## src/rtl/neopixel_pkg.sv

```systemverilog
// Shared types and constants for the NeoPixel frame sequencer.
package neopixel_pkg;

    localparam int unsigned PIXEL_W              = 24;
    localparam int unsigned DEFAULT_LATCH_CYCLES = 3000;

    // One WS2812 colour, transmitted G first, then R, then B.
    typedef struct packed {
        logic [7:0] g;
        logic [7:0] r;
        logic [7:0] b;
    } pixel_t;

    typedef enum logic [2:0] {
        IDLE,
        LOAD,
        SEND,
        GAP,
        WAITRDY,
        LATCH,
        DONE
    } seq_state_t;

endpackage

```

## src/rtl/pixel_ram.sv

```systemverilog
// Frame buffer: synchronous range-checked write, asynchronous read, cleared on reset.
module pixel_ram
    import neopixel_pkg::*;
#(
    parameter  int unsigned NUM_PIXELS = 16,
    localparam int unsigned ADDR_W     = $clog2(NUM_PIXELS)
) (
    input  logic              CLOCK_50,
    input  logic              reset,
    input  logic              wr_en,
    input  logic [ADDR_W-1:0] wr_addr,
    input  pixel_t            wr_data,
    input  logic [ADDR_W-1:0] rd_idx,
    output pixel_t            rd_data
);

    pixel_t mem [NUM_PIXELS];

    // Write port; addresses past the last pixel are dropped.
    always_ff @(posedge CLOCK_50) begin
        if (reset) begin
            for (int i = 0; i < int'(NUM_PIXELS); i++) begin
                mem[ADDR_W'(i)] <= '0;
            end
        end else if (wr_en && (32'(wr_addr) < NUM_PIXELS)) begin
            mem[wr_addr] <= wr_data;
        end
    end

    assign rd_data = (32'(rd_idx) < NUM_PIXELS) ? mem[rd_idx] : '0;

endmodule

```

## src/rtl/neopixel_frame_sequencer.sv

```systemverilog
// Streams a stored frame of pixels into the NeoPixel controller, then holds the latch gap.
module neopixel_frame_sequencer
    import neopixel_pkg::*;
#(
    parameter  int unsigned NUM_PIXELS   = 16,
    parameter  int unsigned LATCH_CYCLES = DEFAULT_LATCH_CYCLES,
    localparam int unsigned ADDR_W       = $clog2(NUM_PIXELS),
    localparam int unsigned CNT_W        = $clog2(LATCH_CYCLES + 1)
) (
    input  logic               CLOCK_50,
    input  logic               reset,
    input  logic               wr_en,
    input  logic [ADDR_W-1:0]  wr_addr,
    input  logic [PIXEL_W-1:0] wr_data,
    input  logic               show,
    output logic               busy,
    output logic               frame_done,
    output logic [PIXEL_W-1:0] input_data,
    output logic               go,
    input  logic               ready
);

    seq_state_t        state, state_nxt;
    logic [ADDR_W-1:0] idx, idx_nxt;
    logic [CNT_W-1:0]  latch_cnt, cnt_nxt;
    pixel_t            data_q, data_nxt;
    pixel_t            rd_data;

    // Writes only land while idle so a frame in flight is never torn.
    pixel_ram #(
        .NUM_PIXELS (NUM_PIXELS)
    ) u_ram (
        .CLOCK_50 (CLOCK_50),
        .reset    (reset),
        .wr_en    (wr_en && (state == IDLE)),
        .wr_addr  (wr_addr),
        .wr_data  (pixel_t'(wr_data)),
        .rd_idx   (idx),
        .rd_data  (rd_data)
    );

    assign input_data = data_q;

    // State, pixel index, latch counter and outgoing pixel register.
    always_ff @(posedge CLOCK_50) begin
        if (reset) begin
            state     <= IDLE;
            idx       <= '0;
            latch_cnt <= '0;
            data_q    <= '0;
        end else begin
            state     <= state_nxt;
            idx       <= idx_nxt;
            latch_cnt <= cnt_nxt;
            data_q    <= data_nxt;
        end
    end

    // Next-state and handshake decode.
    always_comb begin
        state_nxt  = state;
        idx_nxt    = idx;
        cnt_nxt    = latch_cnt;
        data_nxt   = data_q;
        go         = 1'b0;
        frame_done = 1'b0;
        busy       = (state != IDLE);
        case (state)
            IDLE: begin
                if (show) begin
                    state_nxt = LOAD;
                    idx_nxt   = '0;
                end
            end
            LOAD: begin
                data_nxt  = rd_data;
                state_nxt = SEND;
            end
            SEND: begin
                if (ready) begin
                    go        = 1'b1;
                    state_nxt = GAP;
                end
            end
            // Controller may still show ready the cycle after go; skip it.
            GAP: begin
                state_nxt = WAITRDY;
            end
            WAITRDY: begin
                if (ready) begin
                    if (32'(idx) == NUM_PIXELS - 1) begin
                        cnt_nxt   = '0;
                        state_nxt = LATCH;
                    end else begin
                        idx_nxt   = idx + ADDR_W'(1);
                        state_nxt = LOAD;
                    end
                end
            end
            LATCH: begin
                if (latch_cnt == CNT_W'(LATCH_CYCLES - 1)) begin
                    state_nxt = DONE;
                end else begin
                    cnt_nxt = latch_cnt + CNT_W'(1);
                end
            end
            DONE: begin
                frame_done = 1'b1;
                state_nxt  = IDLE;
            end
            default: begin
                state_nxt = IDLE;
            end
        endcase
    end

endmodule
```

## config.mk

```make
export PLATFORM = asap7
export DESIGN_NAME = neopixel_frame_sequencer
export DESIGN_NICKNAME = d
export VERILOG_FILES = /design/src/rtl/neopixel_pkg.sv /design/src/rtl/pixel_ram.sv /design/src/rtl/neopixel_frame_sequencer.sv
export SDC_FILE = /design/constraint.sdc
export NUM_CORES = 1
export LEC_CHECK = 0
export BUFFER_PORTS_ARGS = -buffer_cell BUFx3_ASAP7_75t_R
export CORE_ASPECT_RATIO = 1.5
export CORE_MARGIN = 1.2
export CORE_UTILIZATION = 40
export CORNER = BC
export CTS_BUF_LIST = BUFx16f_ASAP7_75t_R
export DETAILED_ROUTE_END_ITERATION = 10
export GPL_TIMING_DRIVEN = 0
export PLACE_DENSITY = 0.62
export SLEW_MARGIN = 10
export SYNTH_ARGS = -nofsm -noshare
export SYNTH_HDL_FRONTEND = slang
export SYNTH_HIERARCHICAL = 1
export SYNTH_MINIMUM_KEEP_SIZE = 0
export SYNTH_SLANG_ARGS = --single-unit
```

## constraint.sdc

```tcl
# times in ps, capacitances in fF
create_clock -name CLOCK_50 -period 561 [get_ports CLOCK_50]
set_clock_uncertainty 20 [all_clocks]
set_input_delay 112.2 -clock CLOCK_50 [delete_from_list [all_inputs] [get_ports CLOCK_50]]
set_output_delay 112.2 -clock CLOCK_50 [all_outputs]
set_load 2 [all_outputs]
```

-- Yosys cells after proc, flatten, opt, wreduce, memory -nomap -nowiden
Memory sizes are Yosys's and may differ from the RTL's. A register that Yosys moved wholly into a read port is not among the register bits.
Index checks and enable logic that the tools add are counted.
- $add $sub $neg: 2
- eq/ne operators: 15
- multiplexer cells: 25
- reduce and logical (&&, ||, !) cells: 9
- operator list (kind ; count):
    2-to-1 mux 12 bit ; 3
    2-to-1 mux 24 bit ; 1
    case mux 12 bit (2 select lines) ; 1
    OR reduction 24 bit ; 1
    case mux 3 bit (6 select lines) ; 1
    2-to-1 mux 4 bit ; 4
    2-to-1 mux 3 bit ; 5
    != test 2 bit (second input constant) ; 7
    adder 12 x 1 -> 12 bit (second input constant) ; 1
    == test 12 bit (second input constant) ; 1
    AND reduction 4 bit ; 3
    == test 3 bit (second input constant) ; 3
    2-to-1 mux 1 bit ; 9
    case mux 4 bit (2 select lines) ; 1
    == test 3 x 2 -> 1 bit (second input constant) ; 2
    adder 4 x 1 -> 4 bit (second input constant) ; 1
    == test 4 bit (second input constant) ; 1
    nonzero test 2 bit ; 2
    == test 3 x 1 -> 1 bit (second input constant) ; 1
    logical NOT 3 bit ; 1
    nonzero test 3 bit ; 1
    logical AND 1 bit ; 1
- flip-flop bits (word level): 19
- bits in writable memories: 384
- input bits: 33
- output and inout bits: 27
- logic and storage cells: 55
- memories kept: 1
- memories (name ; depth ; width ; rd ports ; clocked after Yosys merged registers in ; wr ports ; RTL line ; RTL):
    u_ram.mem ; 16 ; 24 ; 1 ; 1 ; 8 ; pixel_ram.sv:17 ; pixel_t mem [NUM_PIXELS];

-- Longest topological paths before layout
Gate-level depths: netlist of the first run.
- depth in word-level cells: 7
- depth in mapped cells: 9
- gate-level depth less buffers: 6

-- Modules after synthesis
The synthesis of the first run kept the hierarchy.
- modules (own cells, without submodules) (module ; instances ; cells each ; area each (um2) ; seq. area each (um2)):
    pixel_ram ; 1 ; 2175 ; 275.154 ; 111.974
    neopixel_frame_sequencer ; 1 ; 260 ; 31.930 ; 12.539

-- Least setup slack after synthesis of the first run
No wires, ideal clock.
- kind: input to register
- start: input port wr_en
- end: memory u_ram/mem[4][10] (netlist name)
- setup time: 15.1 ps
- arrival time: 252.5 ps
- required time: 525.9 ps
- setup slack: 273.4 ps
- stages on the path: 7
- buffers on the path: 2
- cells stage by stage: AND3x1 -> INVx2 -> OR4x1 -> BUFx6f -> BUFx6f -> OAI22x1 -> OA21x2
- RTL lines (item ; RTL line ; RTL):
    from (decl) ; neopixel_frame_sequencer.sv:12 ; input logic wr_en,
    to (decl) ; pixel_ram.sv:17 ;

-- Worst setup path after layout of the first run
- start: register state[2]
- end: output port go
- cells in the longest elaborated chain, start to end: 2
- RTL lines (item ; RTL line ; RTL):
    from (decl) ; neopixel_frame_sequencer.sv:23 ; seq_state_t state, state_nxt;
    from (signal assigned) ; neopixel_frame_sequencer.sv:52 ; state <= state_nxt;
    == test 3 x 2 -> 1 bit ; neopixel_frame_sequencer.sv:68 ; case (state)
    2-to-1 mux 1 bit ; neopixel_frame_sequencer.sv:68 ;
    to (decl) ; neopixel_frame_sequencer.sv:19 ; output logic go,
Every way passes these cells.

==> metrics.md, run 1 <==
| Metric | Value |
|---|---|
| Final hold violation count | `0` |
| Post-synthesis sequential area ratio | `0.405` |
| Largest net degree at the start of global routing | `29` |
| Vias per cell | `8.21` |
| Number of buffers added for setup after CTS | `0` |
| Core region area | `762 sq um` |
| Count of final max-slew check failures | `0` |
| Core occupancy in the finished layout | `0.430` |
| Syn_area_per_cell | `approximately 0.13 sq um` |
| M3 WL | `4680 um` |
| Skew-Pair Late Insertion Delay | `63 ps` |
| Worst-case vdd ir drop | `0.00328 V` |
| Mapped Area | `roughly 310 sq um` |
| Tightest slew margin relative to the limit | `0.804` |
| HPWL Detailed | `roughly 6700 um` |
| Root buffer cell | `BUFx16f_ASAP7_75t_R` |
| Cell with the most instances after synthesis | `DFFHQNx1_ASAP7_75t_R` |
| Standby leakage power | `about 0.23 uW` |
| Weighted congestion at the end of routability-driven global placement | `approximately 0.62` |
| Final TNS setup | `0 ps` |
| Grt total ovfl | `0` |
| Area share of the largest cell type after synthesis | `0.405` |
| Final antenna-violating net count | `0` |
| Cells resized by post-CTS repair | `0` |
| Kind of start point of the critical path | `register` |
| Post-synthesis cell count | `2,435` |
| #FFs+latches synth | `between 400 and 500` |
| Hold Buf Count CTS | `0` |
| Most area-consuming cells after synthesis | `DFFHQNx1_ASAP7_75t_R 41%, NAND2x1_ASAP7_75t_R 9.5%, OA21x2_ASAP7_75t_R 9.1%` |
| Final Net Count | `approximately 2,600` |
| WL/cell | `3.09 um` |
| Fraction of layout cells with a size suffix above 1 | `0.367` |
| Post-layout minimum cycle time | `between 300 and 400 ps` |
| Worst-case clock buffer depth | `3` |
| Total global routing track utilization | `0.110` |
| Count of fill cells added during filler insertion | `3,810` |
| Fmax | `3080 MHz` |
| Total die area | `909 sq um` |
| Type of the most critical hold path | `register to register` |
| TritonCTS buffer count | `21` |
| Die boundary width | `around 25 um` |
| Number of primary I/O pins | `60` |
| Commonest cells post-synth | `427 x DFFHQNx1_ASAP7_75t_R, 335 x NAND2x1_ASAP7_75t_R, 288 x INVx1_ASAP7_75t_R` |
| Worst-margin pin slew | `62.6 ps` |
| Global-route wire length before repair | `12,200 um` |
| Cell count of the worst hold path | `1` |
| Setup Viol. Count Final | `0` |
| Worst r2r path cells | `8` |
| Vert. Die Dim | `36.3 um` |
| Std-Cell Rows | `roughly 130` |
| Post-synthesis cell type with the largest combined area | `DFFHQNx1_ASAP7_75t_R` |
| Number of design-rule violations left by the first detailed-router iteration | `581` |
| Unrepaired setup endpoints after global routing | `no` |
| Worst setup path category | `register to output port` |
| Total of warnings raised by yosys | `34` |
| Starting density of the core | `0.403` |
| Mapped Nets | `2,468` |
| Commonest register cell after synthesis | `DFFHQNx1_ASAP7_75t_R` |
| Count of buffers from port buffering | `slightly below 60` |
| Layout overhead on the synthesized area | `6.69%` |
| DR DRC count | `0` |
| Sinks on Clock Net | `~430` |
| Distinct cell type count after synthesis | `36` |
| TritonCTS clock tree | `done` |
| Worst Path Arrival | `192 ps` |
| Total routed wire length on the M2 layer | `3030 um` |
| Clock transition at path regs | `16 ps` |
| Iteration count of the initial detailed-routing pass | `5` |
| Run status | `completed` |
| Max FO, Critical Path | `10` |
| Routed via count | `22,800` |
| Async set or reset register ratio after synthesis | `0` |
| Aggregate routed wire length | `approximately 8600 um` |
| Max Cap Violations | `0` |
| Data required time at the worst endpoint | `429 ps` |
| Number of global-route vias before repair | `between 15,000 and 20,000` |
| M4 wire length | `between 600 and 700 um` |
| Antenna diode count | `0` |
| Power per standard cell area | `8930 mW/mm^2` |
| Max H-tree Level | `1` |
| Endpoint kind of the worst setup timing path | `output port` |
| Share of the clock period used by the worst path | `0.578` |
## layout by cell type, fill, tap and decap left out, types with 4 or more instances in the layout
cell | netlist | final
BUFx16f_ASAP7_75t_R | 0 | 22
OAI21x1_ASAP7_75t_R | 100 | 100
OR5x1_ASAP7_75t_R | 10 | 10
AO32x1_ASAP7_75t_R | 4 | 4
BUFx2_ASAP7_75t_R | 154 | 154
OA21x2_ASAP7_75t_R | 274 | 274
NAND2x1_ASAP7_75t_R | 335 | 335
BUFx6f_ASAP7_75t_R | 24 | 24
OR3x1_ASAP7_75t_R | 34 | 34
BUFx4f_ASAP7_75t_R | 9 | 9
OR2x2_ASAP7_75t_R | 8 | 8
AO21x1_ASAP7_75t_R | 148 | 148
DFFHQNx1_ASAP7_75t_R | 427 | 427
AO21x2_ASAP7_75t_R | 8 | 8
OA33x2_ASAP7_75t_R | 48 | 48
OA211x2_ASAP7_75t_R | 224 | 224
OR4x1_ASAP7_75t_R | 8 | 8
INVx3_ASAP7_75t_R | 1 | 4
OAI22x1_ASAP7_75t_R | 24 | 24
BUFx12f_ASAP7_75t_R | 5 | 5
AND2x2_ASAP7_75t_R | 36 | 36
BUFx3_ASAP7_75t_R | 41 | 100
INVx2_ASAP7_75t_R | 1 | 6
NOR2x1_ASAP7_75t_R | 79 | 79
INVx1_ASAP7_75t_R | 288 | 292
AND3x1_ASAP7_75t_R | 129 | 129
## routing by layer
layer	vias up	share of wire	track usage
M2	12900	0.35	0.235
M4	144	0.076	0.0114
M7	-	0.00058	0.000550
M5	2	0.025	0.0209
M3	1346	0.54	0.260
M6	2	0	0
M1	8429	-	-
## stage by stage
| step | cell area (sq um) | std cells | worst slack, ps | hold slack (ps) | total power (uW) |
|---|---|---|---|---|---|
| global placement | 320 | 2744 | 236 | 21.2 | 2170 |
| global route | 328 | 2781 | 231 | 22.9 | 2990 |
| finish | 328 | 2781 | 237 | 22.1 | 2930 |
| CTS | 328 | 2781 | 232 | 22.1 | 2930 |
| detailed placement | 320 | 2744 | 234 | 21.4 | 2170 |
| floorplan | 307 | 2435 | 273 | 19.4 | 2060 |
## area by class of cell
type | count | area, sq um | area share
Buffer | 233 | 20.7 | 0.0631
Timing Repair Buffer | 59 | 5.16 | 0.0158
Inverter | 290 | 12.7 | 0.0388
Sequential cell | 427 | 125 | 0.380
Tap cell | 250 | 7.29 | 0.0222
Multi-Input combinational cell | 1485 | 149 | 0.455
Clock buffer | 22 | 7.06 | 0.0215
Clock inverter | 15 | 1.05 | 0.00320
## worst paths after layout
| check | slack, ps | end | start |
|---|---|---|---|
| min | 22 | latch_cnt[7] | latch_cnt[7] |
| min reg2reg | 22 | latch_cnt[7] | latch_cnt[7] |
| max reg2reg | 256 | u_ram/mem[8][8] | state[0] |
| max | 237 | go | state[2] |
## worst max-delay path: stages (launching register included)
cell,delay [ps]
DFFHQNx1_ASAP7_75t_R,45
BUFx2_ASAP7_75t_R,28
AND3x1_ASAP7_75t_R,27
AND2x2_ASAP7_75t_R,17
BUFx3_ASAP7_75t_R,13
## report_power, final
group          internal [uW]  leakage (uW)  switching (uW)
logic                    319         0.157             273
clock network            371       0.00786             416
registers               1440        0.0668             110
total                   2130         0.232             799
## flip-flops by register name, summed over array words and instances (netlist names)
name,flops
state,3
latch_cnt,12
input_data,24
idx,4
u_ram/mem,384
## logic make-up after synthesis
family          synth area share
compound gates             0.300
buf+inv                    0.109
flops                      0.405
simple gates               0.186
No activity file was read; power rests on OpenSTA's default activity.
==> run 2: changes to the inputs <==
Settings changed: ABC_AREA set to 1, PLACE_DENSITY 0.62 to 0.63.
Clock period 561 ps to 260 ps, I/O delays scaled along.
==> run 2 against run 1 <==
  * The run now ends with setup timing unresolved
  * Largest power group unchanged
  * Non-clock buffer count increased by 89
  * Global-route usage increased by 1.1 points
  * Die area increased by 15%
==> metrics.md, run 2 <==
| Metric | Value |
|---|---|
| Run status | `finished with violations (was completed)` |
| Violations in the final reports | `setup timing` |
| Post-synthesis cell count | `2,710 (was 2,435)` |
| Number of design-rule violations left by the first detailed-router iteration | `350 (was 581)` |
| Final Instance Area | `389 sq um (was 328 sq um)` |
| Kind of cell adding the most delay to the critical path | `buffers and inverters (was flip-flops)` |
| Most frequent cells in the layout | `469 x NAND2x1_ASAP7_75t_R, 426 x DFFHQNx1_ASAP7_75t_R, 305 x OAI21x1_ASAP7_75t_R (was 427 x DFFHQNx1_ASAP7_75t_R, 335 x NAND2x1_ASAP7_75t_R, 292 x INVx1_ASAP7_75t_R)` |
| TritonCTS clock tree | `done (unchanged)` |
| DR DRC count | `0 (unchanged)` |
| Worst-case vdd ir drop | `0.00627 V (was 0.00328 V)` |
| Pre-CTS setup slack | `-39.7 ps (was 234 ps)` |
| Number of global-route vias before repair | `23,200 (was 19,700)` |
| Core region area | `888 sq um (was 762 sq um)` |
| Standby leakage power | `0.255 uW (was 0.232 uW)` |
| Antenna diode count | `0 (unchanged)` |
| Count of non-filler cells in the finished layout | `3,111 (was 2,781)` |
| Area share of the largest cell type after synthesis | `0.348 (was 0.405)` |
| Tightest slew margin relative to the limit | `0.696 (was 0.804)` |
| Commonest cells post-synth | `472 x NAND2x1_ASAP7_75t_R, 427 x DFFHQNx1_ASAP7_75t_R, 305 x OAI21x1_ASAP7_75t_R (was 427 x DFFHQNx1_ASAP7_75t_R, 335 x NAND2x1_ASAP7_75t_R, 288 x INVx1_ASAP7_75t_R)` |
| Weighted congestion at the end of routability-driven global placement | `0.626 (was 0.620)` |
| Minimum setup slack in the final design | `-0.220 ps (was 237 ps)` |
| Worst setup path category | `register to register (was register to output port)` |
| Final hold violation count | `0 (unchanged)` |
| Kind of start point of the critical path | `register (unchanged)` |
| Count of buffers from port buffering | `33 (was 59)` |
| Final TNS setup | `-0.220 ps (was 0 ps)` |
| Count of final max-slew check failures | `0 (unchanged)` |
| Global-route wire length before repair | `15,200 um (was 12,200 um)` |
| Worst Path Arrival | `293 ps (was 192 ps)` |
| Syn_area_per_cell | `0.132 sq um (was 0.126 sq um)` |
| Total routed wire length on the M2 layer | `3530 um (was 3030 um)` |
| Total of warnings raised by yosys | `34 (unchanged)` |
| Endpoint kind of the worst setup timing path | `register (was output port)` |
| Worst-case clock buffer depth | `3 (unchanged)` |
| Cell with the most instances after synthesis | `NAND2x1_ASAP7_75t_R (was DFFHQNx1_ASAP7_75t_R)` |
| Max H-tree Level | `1 (unchanged)` |
| Largest net degree at the start of global routing | `26 (was 29)` |
| Number of primary I/O pins | `60 (unchanged)` |
| Total die area | `0.00105 sq mm (was 909 sq um)` |
| M4 wire length | `897 um (was 650 um)` |
| Type of the most critical hold path | `input pin to register (was register to register)` |
| Fmax | `~3800 MHz` |
| Vias per cell | `8.33 (was 8.21)` |
| WL/cell | `3.52 um (was 3.09 um)` |
| Post-layout minimum cycle time | `260 ps` |
| Data required time at the worst endpoint | `292 ps (was 429 ps)` |
| Crit-path cells | `INVx2 > BUFx3 > BUFx3 > BUFx3 > NAND2x1 > AOI21x1 > OAI21x1 > NAND2x1 > NAND2x1 > OA211x2 (was BUFx2 > AND3x1 > AND2x2 > BUFx3)` |
| Sinks on Clock Net | `427 (unchanged)` |
| Aggregate routed wire length | `10,900 um (was 8590 um)` |
| Final Net Count | `2,860 (was 2,550)` |
| Layout overhead on the synthesized area | `8.64% (was 6.69%)` |
| Grt total ovfl | `0 (unchanged)` |
| Unrepaired setup endpoints after global routing | `yes (was no)` |
| Count of fill cells added during filler insertion | `4,392 (was 3,810)` |
| Most common cell after layout, fill and taps aside | `NAND2x1_ASAP7_75t_R (was DFFHQNx1_ASAP7_75t_R)` |
| Share of the clock period used by the worst path | `1.00` |
| #FFs+latches synth | `427 (unchanged)` |
| Number of flip-flops under the largest register name | `384 (unchanged)` |
| Skew-Pair Late Insertion Delay | `65 ps (was 63 ps)` |
| Post-synthesis sequential area ratio | `0.348 (was 0.405)` |
| TritonCTS buffer count | `23 (was 21)` |
| Most area-consuming cells after synthesis | `DFFHQNx1_ASAP7_75t_R 35%, NAND3x1_ASAP7_75t_R 12%, NAND2x1_ASAP7_75t_R 12% (was DFFHQNx1_ASAP7_75t_R 41%, NAND2x1_ASAP7_75t_R 9.5%, OA21x2_ASAP7_75t_R 9.1%)` |
| Async set or reset register ratio after synthesis | `0 (unchanged)` |
| Iteration count of the initial detailed-routing pass | `5 (unchanged)` |
| Total global routing track utilization | `0.122 (was 0.110)` |
| Setup Viol. Count Final | `1 (was 0)` |
| Crit-path slowest cell | `DFFHQNx1_ASAP7_75t_R (unchanged)` |
| Starting density of the core | `0.403 (about the same)` |
| Commonest register cell after synthesis | `DFFHQNx1_ASAP7_75t_R (unchanged)` |
| Worst-margin pin slew | `97.3 ps (was 62.6 ps)` |
| Worst slack on hold paths | `5.71 ps (was 22.1 ps)` |
| Critical Path Max Stage Delay | `43 ps (was 45 ps)` |
| Mapped Area | `358 sq um (was 307 sq um)` |
| HPWL Detailed | `8380 um (was 6670 um)` |
| Mapped Nets | `2,743 (was 2,468)` |
| Die boundary width | `26.8 um (was 25.0 um)` |
| Final antenna-violating net count | `0 (unchanged)` |
| Post-DP Area | `369 sq um (was 320 sq um)` |
| Buffers plus inverters on the worst setup path | `4 (was 2)` |
| Register bank with the most flops | `u_ram/mem (unchanged)` |
| Std-Cell Rows | `135 (was 125)` |
| M3 WL | `6020 um (was 4680 um)` |
| Placed cell count | `3,013 (was 2,744)` |
| Routed via count | `25,900 (was 22,800)` |
| Clock transition at path regs | `16 ps (about the same)` |
| Post-synthesis cell type with the largest combined area | `DFFHQNx1_ASAP7_75t_R (unchanged)` |
| Vert. Die Dim | `39.0 um (was 36.3 um)` |
| Power per standard cell area | `17,700 mW/mm^2 (was 8930 mW/mm^2)` |
| Root buffer cell | `BUFx16f_ASAP7_75t_R (unchanged)` |
| Max Cap Violations | `0 (unchanged)` |
| Distinct cell type count after synthesis | `31 (was 36)` |
| Max FO, Critical Path | `10 (unchanged)` |
| Fraction of layout cells with a size suffix above 1 | `0.189 (was 0.367)` |
-- run 2: cell types whose count changed in the layout (fill, tap and decap cells not counted), moves of 134 or more --
cell                 before  now
NAND2x1_ASAP7_75t_R     335  469
OA211x2_ASAP7_75t_R     224   24
INVx1_ASAP7_75t_R       292  129
NAND3x1_ASAP7_75t_R       0  270
AOI21x1_ASAP7_75t_R       2  285
OAI21x1_ASAP7_75t_R     100  305
OA21x2_ASAP7_75t_R      274   27
-- run 2: path summary, 6_finish.rpt --
check | startpoint | to | slack (ps) | depth (start not counted)
setup / recovery | idx[0] | input_data[13] | -0.2 | 10
hold / removal | wr_data[8] | u_ram/mem[10][8] | 6 | 4
setup reg to reg | idx[0] | input_data[13] | -0.2 | 10
hold reg to reg | u_ram/mem[1][6] | u_ram/mem[1][6] | 14 | 1
-- run 2: power breakdown --
part	internal [uW]	leakage (uW)	switching (uW)	total, uW
combinational	666	0.179	881	1550
sequential	3140	0.0666	273	3410
clock	968	0.00936	943	1910
total	4780	0.255	2100	6870
-- run 2: cells by family (layout without fill, tap and decap cells) --
logic type | Yosys count | count (layout) | share of synthesized area
xor gates and xnor gates | 3 | 3 | 0.00134
AOI/OAI and AO/OA | 833 | 833 | 0.255
buffers and inverters | 431 | 562 | 0.0848
and+or+nand+nor | 1016 | 1016 | 0.311
DFF | 427 | 427 | 0.348
-- run 2: worst reg2reg max path: stages (launching register included) --
cell                  delay [ps]
DFFHQNx1_ASAP7_75t_R          43
INVx2_ASAP7_75t_R             11
BUFx3_ASAP7_75t_R             19
BUFx3_ASAP7_75t_R             28
BUFx3_ASAP7_75t_R             24
NAND2x1_ASAP7_75t_R           29
AOI21x1_ASAP7_75t_R           12
OAI21x1_ASAP7_75t_R           12
NAND2x1_ASAP7_75t_R           16
NAND2x1_ASAP7_75t_R           16
OA211x2_ASAP7_75t_R           21
-- run 2: layer usage --
metal,track usage,part of all wire,vias to the layer above
M7,0.00529,0.0039,-
M6,0.000936,0.00091,10
M5,0.0341,0.039,12
M4,0.0174,0.082,215
M3,0.286,0.55,1619
M2,0.241,0.32,14700
M1,-,-,9336
-- run 2: layout make-up --
type / instances / area, sq um / share of cell area
Multi-Input combinational cell: 1852 / 204 / 0.524
Sequential cell: 427 / 125 / 0.320
Buffer: 288 / 28.7 / 0.0738
Clock buffer: 27 / 8.66 / 0.0223
Tap cell: 270 / 7.87 / 0.0202
Timing Repair Buffer: 93 / 7.80 / 0.0201
Inverter: 142 / 6.65 / 0.0171
Clock inverter: 12 / 1.05 / 0.00270
-- run 2: timing repair --
item | CTS | global route
pin swaps | 2 | 6
hold buffers | 40 | 0
cloned | 2 | 4
setup buffers | 9 | 5
setup endpoints to repair | 372 | 106
resized for setup | 102 | 47
hold endpoints to repair | 58 | 0
-- run 2: through the flow --
stage          power [uW]  utilization
2_1_floorplan        4730            -
5_1_grt              7010        0.438
4_1_cts              6860        0.436
3_5_place_dp         4990        0.416
3_3_place_gp         4970        0.416
6_report             6870        0.438
